## config.mk

```make
export PLATFORM = ihp-sg13g2
export DESIGN_NAME = mac_pe_general
export DESIGN_NICKNAME = d
export VERILOG_FILES = /design/src/rtl/pe_pkg.sv /design/src/rtl/mac_dot.sv /design/src/rtl/mac_pe_general.sv
export SDC_FILE = /design/constraint.sdc
export NUM_CORES = 1
export LEC_CHECK = 0
export BUFFER_PORTS_ARGS = -buffer_cell sg13g2_buf_2
export CAP_MARGIN = 10
export CORE_ASPECT_RATIO = 0.5
export CORE_MARGIN = 24
export CORE_UTILIZATION = 59
export DETAILED_ROUTE_END_ITERATION = 10
export PLACE_DENSITY = 0.83
export SLEW_MARGIN = 20
export SYNTH_ARGS = -nofsm -noshare
export SYNTH_HDL_FRONTEND = slang
export SYNTH_SLANG_ARGS = --single-unit
export TNS_END_PERCENT = 30
```

## constraint.sdc

```tcl
create_clock -name clk_i -period 3.97 [get_ports clk_i]
set_clock_uncertainty 0.1 [all_clocks]
set_input_delay 0.397 -clock clk_i [delete_from_list [all_inputs] [get_ports clk_i]]
set_output_delay 0.397 -clock clk_i [all_outputs]
set_load 0.005 [all_outputs]
```

## src/rtl/pe_pkg.sv

```systemverilog
// Shared types and default widths for the systolic-array processing elements.
//   acc_sel_e          : accumulator base select encoding
//   DefInDataWidth     : default signed operand element width
//   DefOutDataWidth    : default accumulator width
package pe_pkg;

  localparam int unsigned DefInDataWidth  = 8;
  localparam int unsigned DefOutDataWidth = 32;
  localparam int unsigned AccSelWidth     = 2;

  // Accumulator base: keep own value, chain from a neighbour, or clear.
  typedef enum logic [AccSelWidth-1:0] {
    ACC_SELF  = 2'd0,
    ACC_NORTH = 2'd1,
    ACC_WEST  = 2'd2,
    ACC_ZERO  = 2'd3
  } acc_sel_e;

endpackage : pe_pkg

```

## src/rtl/mac_dot.sv

```systemverilog
// Combinational signed dot product of NumInputs operand pairs.
//   a, b : packed signed operand vectors [NumInputs-1:0][InDataWidth-1:0]
//   dot_c: sum of element products, sign-extended/truncated to OutDataWidth
module mac_dot
  import pe_pkg::*;
#(
  parameter int unsigned InDataWidth  = DefInDataWidth,
  parameter int unsigned NumInputs    = 1,
  parameter int unsigned OutDataWidth = DefOutDataWidth
) (
  input  logic [NumInputs-1:0][InDataWidth-1:0] a,
  input  logic [NumInputs-1:0][InDataWidth-1:0] b,
  output logic [OutDataWidth-1:0]               dot_c
);

  localparam int unsigned ProdWidth = 2 * InDataWidth;

  logic signed [ProdWidth-1:0]    prod;
  logic signed [OutDataWidth-1:0] sum;

  // Each product is sign-extended (or truncated) to the accumulator width
  // before summing, so the total wraps modulo 2^OutDataWidth.
  always_comb begin
    prod = '0;
    sum  = '0;
    for (int unsigned i = 0; i < NumInputs; i++) begin
      prod = $signed(a[i]) * $signed(b[i]);
      sum  = sum + OutDataWidth'(prod);
    end
  end

  assign dot_c = sum;

endmodule : mac_dot

```

## src/rtl/mac_pe_general.sv

```systemverilog
// Signed multiply-accumulate PE for a 2-D systolic array.
//   clk_i, rst_ni        : clock, async active-low reset
//   a_i/b_i, *_valid_i   : operand vectors and their valids
//   acc_north, acc_west  : neighbour partial sums
//   acc_mux_sel          : accumulator base select (pe_pkg::acc_sel_e)
//   a_o_east, b_o_south  : registered operands forwarded to neighbours
//   acc_east, acc_south  : accumulator register (same value on both)
module mac_pe_general
  import pe_pkg::*;
#(
  parameter int unsigned InDataWidth  = DefInDataWidth,
  parameter int unsigned NumInputs    = 1,
  parameter int unsigned OutDataWidth = DefOutDataWidth
) (
  input  logic                                 clk_i,
  input  logic                                 rst_ni,
  input  logic [NumInputs-1:0][InDataWidth-1:0] a_i,
  input  logic [NumInputs-1:0][InDataWidth-1:0] b_i,
  input  logic                                 a_valid_i,
  input  logic                                 b_valid_i,
  input  logic [OutDataWidth-1:0]              acc_north,
  input  logic [OutDataWidth-1:0]              acc_west,
  input  logic [AccSelWidth-1:0]               acc_mux_sel,
  output logic [NumInputs-1:0][InDataWidth-1:0] a_o_east,
  output logic [NumInputs-1:0][InDataWidth-1:0] b_o_south,
  output logic [OutDataWidth-1:0]              acc_east,
  output logic [OutDataWidth-1:0]              acc_south
);

  logic [NumInputs-1:0][InDataWidth-1:0] a_reg;
  logic [NumInputs-1:0][InDataWidth-1:0] b_reg;
  logic                                  v_reg;
  logic [OutDataWidth-1:0]               acc;
  logic [OutDataWidth-1:0]               dot;
  logic [OutDataWidth-1:0]               pv;
  logic [OutDataWidth-1:0]               base;
  logic [OutDataWidth-1:0]               acc_d;
  logic                                  clr;
  acc_sel_e                              sel;

  // Stage 1: operand capture; pairs only count when both sides were valid.
  always_ff @(posedge clk_i or negedge rst_ni) begin
    if (!rst_ni) begin
      a_reg <= '0;
      b_reg <= '0;
      v_reg <= 1'b0;
    end else begin
      if (a_valid_i) a_reg <= a_i;
      if (b_valid_i) b_reg <= b_i;
      v_reg <= a_valid_i & b_valid_i;
    end
  end

  mac_dot #(
    .InDataWidth (InDataWidth),
    .NumInputs   (NumInputs),
    .OutDataWidth(OutDataWidth)
  ) u_dot (
    .a    (a_reg),
    .b    (b_reg),
    .dot_c(dot)
  );

  assign pv  = v_reg ? dot : '0;
  assign sel = acc_sel_e'(acc_mux_sel);

  // Accumulator base mux; clear ignores the product entirely.
  always_comb begin
    base = '0;
    clr  = 1'b0;
    unique case (sel)
      ACC_SELF:  base = acc;
      ACC_NORTH: base = acc_north;
      ACC_WEST:  base = acc_west;
      ACC_ZERO:  clr  = 1'b1;
      default:   clr  = 1'b1;
    endcase
    acc_d = clr ? '0 : base + pv;
  end

  // Stage 2: accumulator, updated every edge.
  always_ff @(posedge clk_i or negedge rst_ni) begin
    if (!rst_ni) acc <= '0;
    else         acc <= acc_d;
  end

  assign a_o_east  = a_reg;
  assign b_o_south = b_reg;
  assign acc_east  = acc;
  assign acc_south = acc;

endmodule : mac_pe_general

```

==> metrics.txt, run 1 <==
core area=about 21,000 um^2; Die ar.=39,600 um^2; final setup violation count=0; syn_area_per_cell=roughly 12 um^2; worst-path maximum fanout=5; drt wl/cell=around 24 um; min cycle time layout=3.90 ns; Hold Crit Class=reg -> reg; vias in the first global route=between 7,000 and 8,000; input/output buffers=~170; Worst R2R Path Depth=29; Reg-to-Reg End=acc_east[24]; CTS tree=built; Final GP Congestion=roughly 0.57; Final Hold Viols=0; initial antenna violation count=0; commonest non-fill, non-tap cells in the layout=buf_2 (193), buf_1 (151), nand2_1 (119), xnor2_1 (114), nor2_1 (91); RR Startpoint=b_o_south[2]; grt ovf=0; top_reg_cell synth=dfrbpq_1; WP buf/inv=8; library cells used by synthesis=34; placed wire-length estimate=~27,000 um; Worst-Margin Slew=roughly 0.35 ns; num tapcells=0; register area share after synthesis=18.4%; mapped cell area=around 13,000 um^2; status=complete, no violations; Crit path depth=29; maximum vdd ir drop=3.68 mV; global-route wire length before repair=between 40,000 and 50,000 um; hold depth=1; Metal3 WL=14,800 um; Worst path top cell family by delay=simple AND/OR/NAND/NOR gates; WP data arrival=a little under 4 ns; Slew headroom=between 80% and 90%; CP Class=reg -> reg; Area contributors post-synth=dfrbpq_1 (18%), xnor2_1 (13%), nand2_1 (6.9%); mean number of vias per cell=between 6 and 7; Hold Startpoint=a_o_east[3]; residual DRC count=0; endpoint class of the critical path=flip-flop; FF-to-FF setup slack=0.07 ns; Post-Route WL=between 30,000 and 40,000 um; most used cell, CP=buf_2; max FFs per register=32; #FFs+latches synth=approximately 50; post-route clock period utilization=between 90 and 100%; DRT iter0 DRCs=roughly 560; max cap viols=0; clock tree buffer depth=2; largest net degree at the start of global routing=9; Static Leakage=around 480 nW; commonest non-fill, non-tap cell in the layout=buf_2; # fillers=~1,100; Syn-to-layout area delta=16.4%; CP max stage cell=dfrbpq_2; worst-case hold path end point=a_o_east[3]; total negative slack=0 ns; Required @ worst endpoint=slightly below 4 ns; syn_nets=approximately 1,200; startpoint class of the critical path=flip-flop; Starting Density=about three fifths; share of post-route cells with drive strength above 1=a little under a fifth; Metal2 WL=approximately 16,000 um; placed insts=between 1,000 and 1,500; CTS sink count=between 40 and 50; fin nets=between 1,000 and 1,500; routed wl Metal4=about 1700 um; Synthesis Warnings=1; Die X=between 200 and 300 um; Fmax achieved=approximately 260 MHz; crit-path max cell delay=around 0.22 ns; Synth top area share=between 15 and 20%; largest area contributor in the netlist=dfrbpq_1; worst skew pair latency=between 0.15 and 0.2 ns; fin. max-slew vios=0; total CTS buffers=9; pwr dens=212 nW/um^2; ANT nets after route=0; clk root buf=buf_8; Max H-tree Level=3; Clock transition at path regs=about 0.030 ns; Core Util, Final=between 70% and 80%; Die Y=~150 um; RSZ-0062 raised after global routing=true; total vias in the final route=between 8,000 and 9,000; gr usage total=between 10% and 20%; diodes inserted=0; max-fanout violation count=0; drt pass-1 iters=4; # rows=27; IO Pins=around 170; Final Non-Filler Cells=1,333; cells after synthesis=1,085
power breakdown:
| group | switching (W) | internal (W) |
|---|---|---|
| sequential | 0.0000635 | 0.000800 |
| clock | 0.000147 | 0.000173 |
| combinational | 0.00112 | 0.000928 |
metrics by stage:
step	hold slack, ns	power [W]	setup WS [ns]	cell area [um^2]
final	0.233	0.00323	0.0689	15200
after global routing	0.257	0.00347	-0.237	15200
after CTS	0.235	0.00303	0.00732	14600
after detailed placement	0.221	0.00269	-0.00657	14300
after global placement	0.221	0.00262	0.123	14300
after floorplan	0.300	0.00227	0.389	13100
routing by layer:
layer,GRT usage [%],part of all wire [%],vias to the layer above
Metal5,0,0.071,-
Metal4,0.0877,5.3,2
Metal3,17.1,46,353
Metal2,24.0,49,3664
Metal1,-,-,4198
cell type report:
class                      instances  area (um^2)  share of cell area (%)
clock buffer                       9          212                    1.40
clock inverter                     7         38.1                   0.251
inverter                          30          163                    1.07
sequential                        49         2420                    15.9
timing repair buffer             351         2990                    19.7
multi-input combinational        887         9370                    61.7
Yosys cell counts (24+ instances only):
library cell,n
or2_1,31
nor2_1,94
mux2_1,42
inv_1,30
nor2b_1,24
nand2_1,124
nand3_1,30
a22oi_1,42
xor2_1,30
and2_1,37
a221oi_1,24
dfrbpq_1,49
nor3_1,32
a21oi_1,76
xnor2_1,114
o21ai_1,90
buf_1,80
logic make-up (layout without fill, tap and decap cells):
logic type             count (synthesis)  after routing  share of synthesized area (%)
AND/OR/NAND/NOR                      451            451                           29.8
AO/OA/AOI/OAI                        250            250                           19.5
buffers and inverters                149            397                           10.5
XOR/XNOR                             144            144                           16.0
flip-flops                            49             49                           18.4
multiplexers                          42             42                           5.84
worst max-delay path by stage:
stage                      start      endpoint  slack, ns
floorplan            a_o_east[2]  acc_east[29]       0.39
global placement    b_o_south[2]  acc_east[24]       0.12
detailed placement  b_o_south[2]  acc_east[24]     -0.007
CTS                 b_o_south[3]  acc_east[24]      0.007
global route        b_o_south[2]  acc_east[24]      -0.24
finish              b_o_south[2]  acc_east[24]       0.07
what timing repair did:
| item | in CTS | in global routing |
|---|---|---|
| setup buffers | 5 | 58 |
| pin swaps | 7 | 60 |
| gates resized for setup | 6 | 45 |
| endpoints found under the setup margin | 6 | 17 |
| hold buffers | 0 | 0 |
Note: power is estimated with default switching activity, not from simulation.
==> run 2, diff against run 1 <==
Settings changed: GPL_TIMING_DRIVEN set to 0.
==> run 2 against run 1 <==
  * The run now ends with setup timing unresolved
  * Combinational power grew 15%
  * Critical path depth rose by 2
  * Largest cell class unchanged
  * Non-clock buffer count increased by 116
  * Power rose by 9.4%
  * Sequential share of layout area fell by 1.6 points
  * Clock power grew 3%
  * Worst setup slack got worse by 0.22 ns
  * Wire length is 21% higher
  * Sequential cell count is the same
==> metrics.txt, run 2 (synthesis results as in run 1) <==
diodes inserted=0 (unchanged); max FFs per register=32 (unchanged); Post-Route WL=39,000 um (+21%); fin nets=1,530 (+8.2%); CP max stage cell=xor2_1; mean number of vias per cell=6.42 (+4.2%); Static Leakage=415 nW (-13%); max cap viols=0 (unchanged); post-route cell area=16,900 um^2 (+11%); # rows=27 (unchanged); setup slack after layout=-0.149 ns (-0.218 ns); min cycle time layout=4.12 ns (+0.218 ns); clk root buf=buf_8; grt ovf=0 (unchanged); pwr dens=210 nW/um^2 (-1.3%); total vias in the final route=9,303 (+13%); max-fanout violation count=0 (unchanged); endpoint class of the critical path=flip-flop; residual DRC count=0 (unchanged); final setup violation count=16 (+16); highest routed layer=Metal5; clock tree buffer depth=2 (unchanged); CP Class=reg -> reg; FF-to-FF setup slack=-0.15 ns (-0.22 ns); Final Non-Filler Cells=1,449 (+8.7%); most used cell, CP=buf_2; num tapcells=0 (unchanged); gr usage total=12.0% (+1.9 points); Logic pwr share=66.4% (+3.1 points); Core Util, Final=78.5% (+7.7 points); Hold Startpoint=b_i[0]; Starting Density=60.8% (unchanged); status=complete, but fails checks; Worst R2R Path Depth=31 (+6.9%); Sw Pwr=0.00146 W (+9.8%); total negative slack=-1.12 ns (-1.12 ns); input/output buffers=162 (-1.8%); Slew headroom=86.1% (about the same); Max H-tree Level=3 (unchanged); vias in the first global route=8,544 (+11%); crit-path max cell delay=0.24 ns (+0.02 ns); Clock transition at path regs=0.04 ns (about the same); register share of total power=24.2% (-2.6 points); share of post-route cells with drive strength above 1=21.3% (+3.1 points); startpoint class of the critical path=flip-flop; Final Hold Viols=0 (unchanged); core area=21,500 um^2 (unchanged); maximum vdd ir drop=8.46 mV (+130%); post-route clock period utilization=104% (+5.5 points); global-route wire length before repair=56,400 um (+17%); WP data arrival=4.08 ns (+0.22 ns); placed insts=1,314 (+4.6%); clock power share=9.4% (-0.5 points); IO Pins=166 (unchanged); Required @ worst endpoint=3.93 ns (about the same); routed wl Metal4=3610 um (+110%); Metal3 WL=16,700 um (+13%); Die Y=153 um (unchanged); Pint=0.00208 W (+9.2%); # fillers=949 (-14%); RR Startpoint=b_o_south[6]; Hold Crit Class=in -> reg; RSZ-0062 raised after global routing=true; CTS tree=built; Worst path top cell family by delay=buffers and inverters; Reg-to-Reg End=acc_east[20]; CTS sink count=49 (unchanged); Fmax achieved=243 MHz (-5.3%); worst skew pair latency=0.18 ns (about the same); Worst-Margin Slew=0.348 ns (+0.00195 ns); ANT nets after route=0 (unchanged); largest net degree at the start of global routing=9 (unchanged); drt wl/cell=26.9 um (+11%); placed wire-length estimate=29,800 um (+12%); failing checks=setup timing; WP buf/inv=11 (+3); Die ar.=39,600 um^2 (unchanged); initial antenna violation count=0 (unchanged); drt pass-1 iters=4 (unchanged); Final GP Congestion=0.567 (-1.3%); hold depth=3 (+2); Metal2 WL=18,500 um (+17%); Die X=258 um (unchanged); total CTS buffers=9 (unchanged); switch share=41.2% (+0.12 points); worst-case hold path end point=b_o_south[0]; commonest non-fill, non-tap cell in the layout=buf_1; placed cell area=15,000 um^2 (+5.1%); pre-CTS WS=-0.948 ns (-0.942 ns); DRT iter0 DRCs=768 (+38%); commonest non-fill, non-tap cells in the layout=buf_1 (214), buf_2 (196), nand2_1 (118), xnor2_1 (114), nor2_1 (91); Syn-to-layout area delta=29.1%; fin. max-slew vios=0 (unchanged); hold_buf cts=0 (unchanged); worst-path maximum fanout=8 (+3)
==> run 2: cell count changes in the layout (fill, tap and decap cells not counted), moves of 5 or more <==
cell	previous run	this run
buf_8	14	35
nor4_2	2	7
nor4_1	7	2
buf_1	151	214
buf_16	0	5
buf_4	2	26
==> run 2: worst max path at each step <==
stage	slack [ns]	depth (start not counted)	from	endpoint
floorplan	0.39	26	a_o_east[2]	acc_east[29]
CTS	-0.05	30	b_o_south[3]	acc_east[29]
detailed placement	-0.95	31	b_o_south[3]	acc_east[22]
global placement	-0.11	26	b_o_south[3]	acc_east[18]
finish	-0.15	31	b_o_south[6]	acc_east[20]
global route	-0.38	35	b_o_south[1]	acc_east[22]
==> run 2: cell type report <==
| cell class | instances | area (um^2) | share of cell area, % |
|---|---|---|---|
| clock inverter | 7 | 38.1 | 0.226 |
| clock buffer | 9 | 212 | 1.26 |
| sequential | 49 | 2420 | 14.3 |
| inverter | 30 | 163 | 0.969 |
| multi-input combinational | 887 | 9470 | 56.2 |
| buffer | 114 | 1220 | 7.26 |
| timing repair buffer | 353 | 3330 | 19.7 |
==> run 2: power by group through the flow <==
stage                     combinational, W  sequential, W  clock (W)
after global placement             0.00180       0.000851          0
after CTS                          0.00208       0.000850   0.000332
after global routing               0.00255       0.000862   0.000355
final                              0.00235       0.000854   0.000331
after floorplan                    0.00143       0.000841          0
after detailed placement           0.00190       0.000856          0
==> run 2: metrics by stage <==
stage	hold slack [ns]	power, W
after floorplan	0.300	0.00227
after global placement	0.322	0.00265
after detailed placement	0.318	0.00275
after CTS	0.258	0.00326
after global routing	0.257	0.00377
final	0.275	0.00353
==> run 2: worst reg2reg max path, delay by kind of cell, from the launching register on <==
| kind | cells | stage delay [ns] |
|---|---|---|
| buf+inv | 11 | 1.21 |
| xor+xnor | 5 | 0.78 |
| simple gates | 6 | 0.57 |
| flops | 1 | 0.20 |
| compound gates | 9 | 1.16 |
==> run 2: metal layers <==
layer,GRT usage (%),up-vias
Metal1,-,4447
Metal2,29.5,4207
Metal3,19.0,622
Metal4,0.680,27
Metal5,0,-
==> run 2: what timing repair did <==
item,CTS,global route
setup endpoints to repair,17,17
setup buffers,69,56
pin swaps,56,72
resized for setup,65,69
==> run 3, diff against run 2 <==
Settings changed: ABC_AREA set to 1, CORE_UTILIZATION 59 to 58, PLACE_DENSITY 0.83 to 0.82.
==> run 3 against run 2 <==
  * Global-route usage is 0.40 points lower
  * Die area is 5.5% lower
  * Sequential power is 7.6% higher
  * Register-to-register slack worse by 0.48 ns
  * Via count is 5.3% lower
  * The flow still finishes with violations (setup timing)
  * Maximum frequency is 10% lower
  * Critical path type unchanged
  * Worst hold slack worse by 0.015 ns
  * Core utilization is 1.6 points higher
  * Sequential share of layout area is 0.84 points higher
  * Largest power group unchanged
  * Worst setup slack worse by 0.48 ns
==> metrics.txt, run 3 <==
status=complete, but fails checks; failing checks=setup timing; Hold Startpoint=a_o_east[3]; post-route clock period utilization=116% (+12 points); post-synthesis compound-gate area fraction=12.2% (-7.2 points); Worst R2R Path Depth=44 (+42%); Synth top area share=20.2% (+1.8 points); input/output buffers=163 (+0.62%); share of post-route cells with drive strength above 1=28.1% (+6.8 points); Pint=0.00221 W (+6.5%); Final GP Congestion=0.551 (-2.9%); crit-path max cell delay=0.22 ns (-0.02 ns); Sw Pwr=0.00166 W (+14%); setup slack after layout=-0.632 ns (-0.482 ns); CTS tree=built; grt ovf=0 (unchanged); FF-to-FF setup slack=-0.63 ns (-0.48 ns); largest area contributor in the netlist=dfrbpq_1; Max H-tree Level=3 (unchanged); hold_buf cts=0 (unchanged); endpoint class of the critical path=flip-flop; startpoint class of the critical path=flip-flop; CTS sink count=49 (unchanged); largest net degree at the start of global routing=9 (unchanged); diodes inserted=0 (unchanged); Area contributors post-synth=dfrbpq_1 (20%), nand2_1 (12%), xnor2_1 (8.8%); CP Class=reg -> reg; xor/xnor cell area share of the yosys netlist=12.9% (-3.1 points); Post-Route WL=37,000 um (-5.0%); Die Y=149 um (-2.6%); pwr dens=243 nW/um^2 (+16%); final setup violation count=15 (-1); hold depth=1 (-2); fin. max-slew vios=0 (unchanged); Logic pwr share=67.7% (+1.3 points); drt wl/cell=25.2 um (-6.3%); most common cell in the netlist=nand2_1; ANT nets after route=0 (unchanged); largest family of logic cells by synthesized area=simple AND/OR/NAND/NOR gates; gr usage total=11.6% (-0.40 points); vias in the first global route=7,763 (-9.1%); post-synthesis mux area share=0.931% (-4.9 points); Final Hold Viols=0 (unchanged); Required @ worst endpoint=3.92 ns (about the same); mean number of vias per cell=5.99 (-6.7%); Starting Density=59.8% (-0.98 points); # rows=26 (-3.7%); top_reg_cell synth=dfrbpq_1; initial antenna violation count=0 (unchanged); Final Non-Filler Cells=1,470 (+1.4%); num tapcells=0 (unchanged); total CTS buffers=9 (unchanged); clock tree buffer depth=2 (unchanged); most instantiated cells after synthesis=nand2_1 (200), inv_1 (104), nand2_2 (75); total vias in the final route=8,808 (-5.3%); worst-path maximum fanout=8 (unchanged); Slew headroom=85.3% (-0.86 points); maximum vdd ir drop=19.8 mV (+130%); register area share after synthesis=20.2% (+1.8 points); residual DRC count=0 (unchanged); max cap viols=0 (unchanged); Reg-to-Reg End=acc_east[22]; switch share=42.9% (+1.7 points); min cycle time layout=4.60 ns (+0.482 ns); Clock transition at path regs=0.04 ns (about the same); Fmax achieved=217 MHz (-10%); commonest non-fill, non-tap cells in the layout=buf_1 (264), buf_2 (184), nand2_1 (166), nand2_2 (109), inv_1 (108); clk root buf=buf_8; library cells used by synthesis=36 (+5.9%); Worst path top cell family by delay=simple AND/OR/NAND/NOR gates; DRT iter0 DRCs=811 (+5.6%); WP data arrival=4.56 ns (+0.48 ns); mapped cell area=11,900 um^2 (-8.9%); commonest non-fill, non-tap cell in the layout=buf_1; post-layout total power=0.00387 W (+9.6%); placed wire-length estimate=24,700 um (-17%); Die X=250 um (-3.1%); Worst-Margin Slew=0.370 ns (+0.0215 ns); Static Leakage=382 nW (-7.9%); Synthesis Warnings=1 (unchanged); WP buf/inv=11 (unchanged); post-synthesis simple-gate area fraction=40.0% (+10 points); core area=19,900 um^2 (-7.4%); drt pass-1 iters=5 (+1); clock power share=8.6% (-0.8 points); Syn-to-layout area delta=33.9%; placed insts=1,242 (-5.5%); worst-case hold path end point=a_o_east[3]; worst skew pair latency=0.18 ns (about the same); RR Startpoint=a_o_east[3]; Hold Crit Class=reg -> reg; fin nets=1,551 (+1.4%); syn_nets=1,128 (-3.7%); CP max stage cell=dfrbpq_2; register share of total power=23.7% (-0.5 points); global-route wire length before repair=51,000 um (-9.5%); cells after synthesis=1,042 (-4.0%); syn_area_per_cell=11.4 um^2 (-5.2%); Die ar.=37,400 um^2 (-5.5%); most used cell, CP=nand2_2; #FFs+latches synth=49 (unchanged); RSZ-0062 raised after global routing=true; IO Pins=166 (unchanged); max-fanout violation count=0 (unchanged); max FFs per register=32 (unchanged)
==> run 3: area by class of cell <==
type	instances	area, um^2
fillers	820	3940
clock inverters	7	38.1
multi-input cells	808	8140
inverters	115	670
clock buffers	9	212
repair buffers	414	3540
flip-flops and latches	49	2420
plain buffers	68	896
==> run 3: metal layers <==
| metal | global-route usage (%) | share of wire (%) | up-vias | wire length (um) |
|---|---|---|---|---|
| Metal3 | 16.3 | 38 | 682 | 14000 |
| Metal4 | 1.80 | 13 | 4 | 4830 |
| Metal1 | - | - | 4171 | - |
| Metal5 | 0.0370 | 0.073 | - | 27 |
| Metal2 | 30.3 | 49 | 3951 | 18100 |
==> run 3: what timing repair did <==
item / in CTS / in global routing
resized for setup: 37 / 89
pin swaps: 46 / 102
setup buffers: 156 / 93
setup endpoints to repair: 8 / 18
cloned: 0 / 0
==> run 3: worst max path at each step <==
stage | startpoint | to | slack, ns | depth (start not counted)
after floorplan | b_o_south[7] | acc_east[31] | 0.46 | 40
after global placement | acc_mux_sel[1] | acc_east[30] | -0.04 | 43
after detailed placement | a_o_east[3] | acc_east[31] | -0.34 | 38
after CTS | b_o_south[1] | acc_east[7] | -0.004 | 50
after global routing | a_o_east[3] | acc_east[22] | -0.83 | 44
final | a_o_east[3] | acc_east[22] | -0.63 | 44
==> run 3: per-stage QoR <==
stage | util [%] | area (um^2) | setup TNS (ns) | hold WS, ns | setup WS, ns
2_1_floorplan | - | 11900 | 0 | 0.279 | 0.465
3_3_place_gp | 67.3 | 13400 | -0.0352 | 0.288 | -0.0352
3_5_place_dp | 68.6 | 13600 | -1.38 | 0.281 | -0.342
4_1_cts | 76.2 | 15100 | -0.00376 | 0.264 | -0.00376
5_1_grt | 80.1 | 15900 | -9.65 | 0.266 | -0.834
6_report | 80.1 | 15900 | -5.55 | 0.260 | -0.632
==> run 3: cells by family after synthesis <==
family / after synthesis
buffers and inverters: 185
DFF: 49
muxes: 6
and+or+nand+nor: 552
xor gates and xnor gates: 106
AOI/OAI and AO/OA: 144
==> run 3: power by group through the flow <==
stage                     clock, W  sequential (W)  combinational [W]
after global routing      0.000356        0.000931            0.00283
after CTS                 0.000327        0.000914            0.00223
final                     0.000333        0.000919            0.00262
after detailed placement         0        0.000918            0.00197
after global placement           0        0.000914            0.00187
after floorplan                  0        0.000909            0.00148
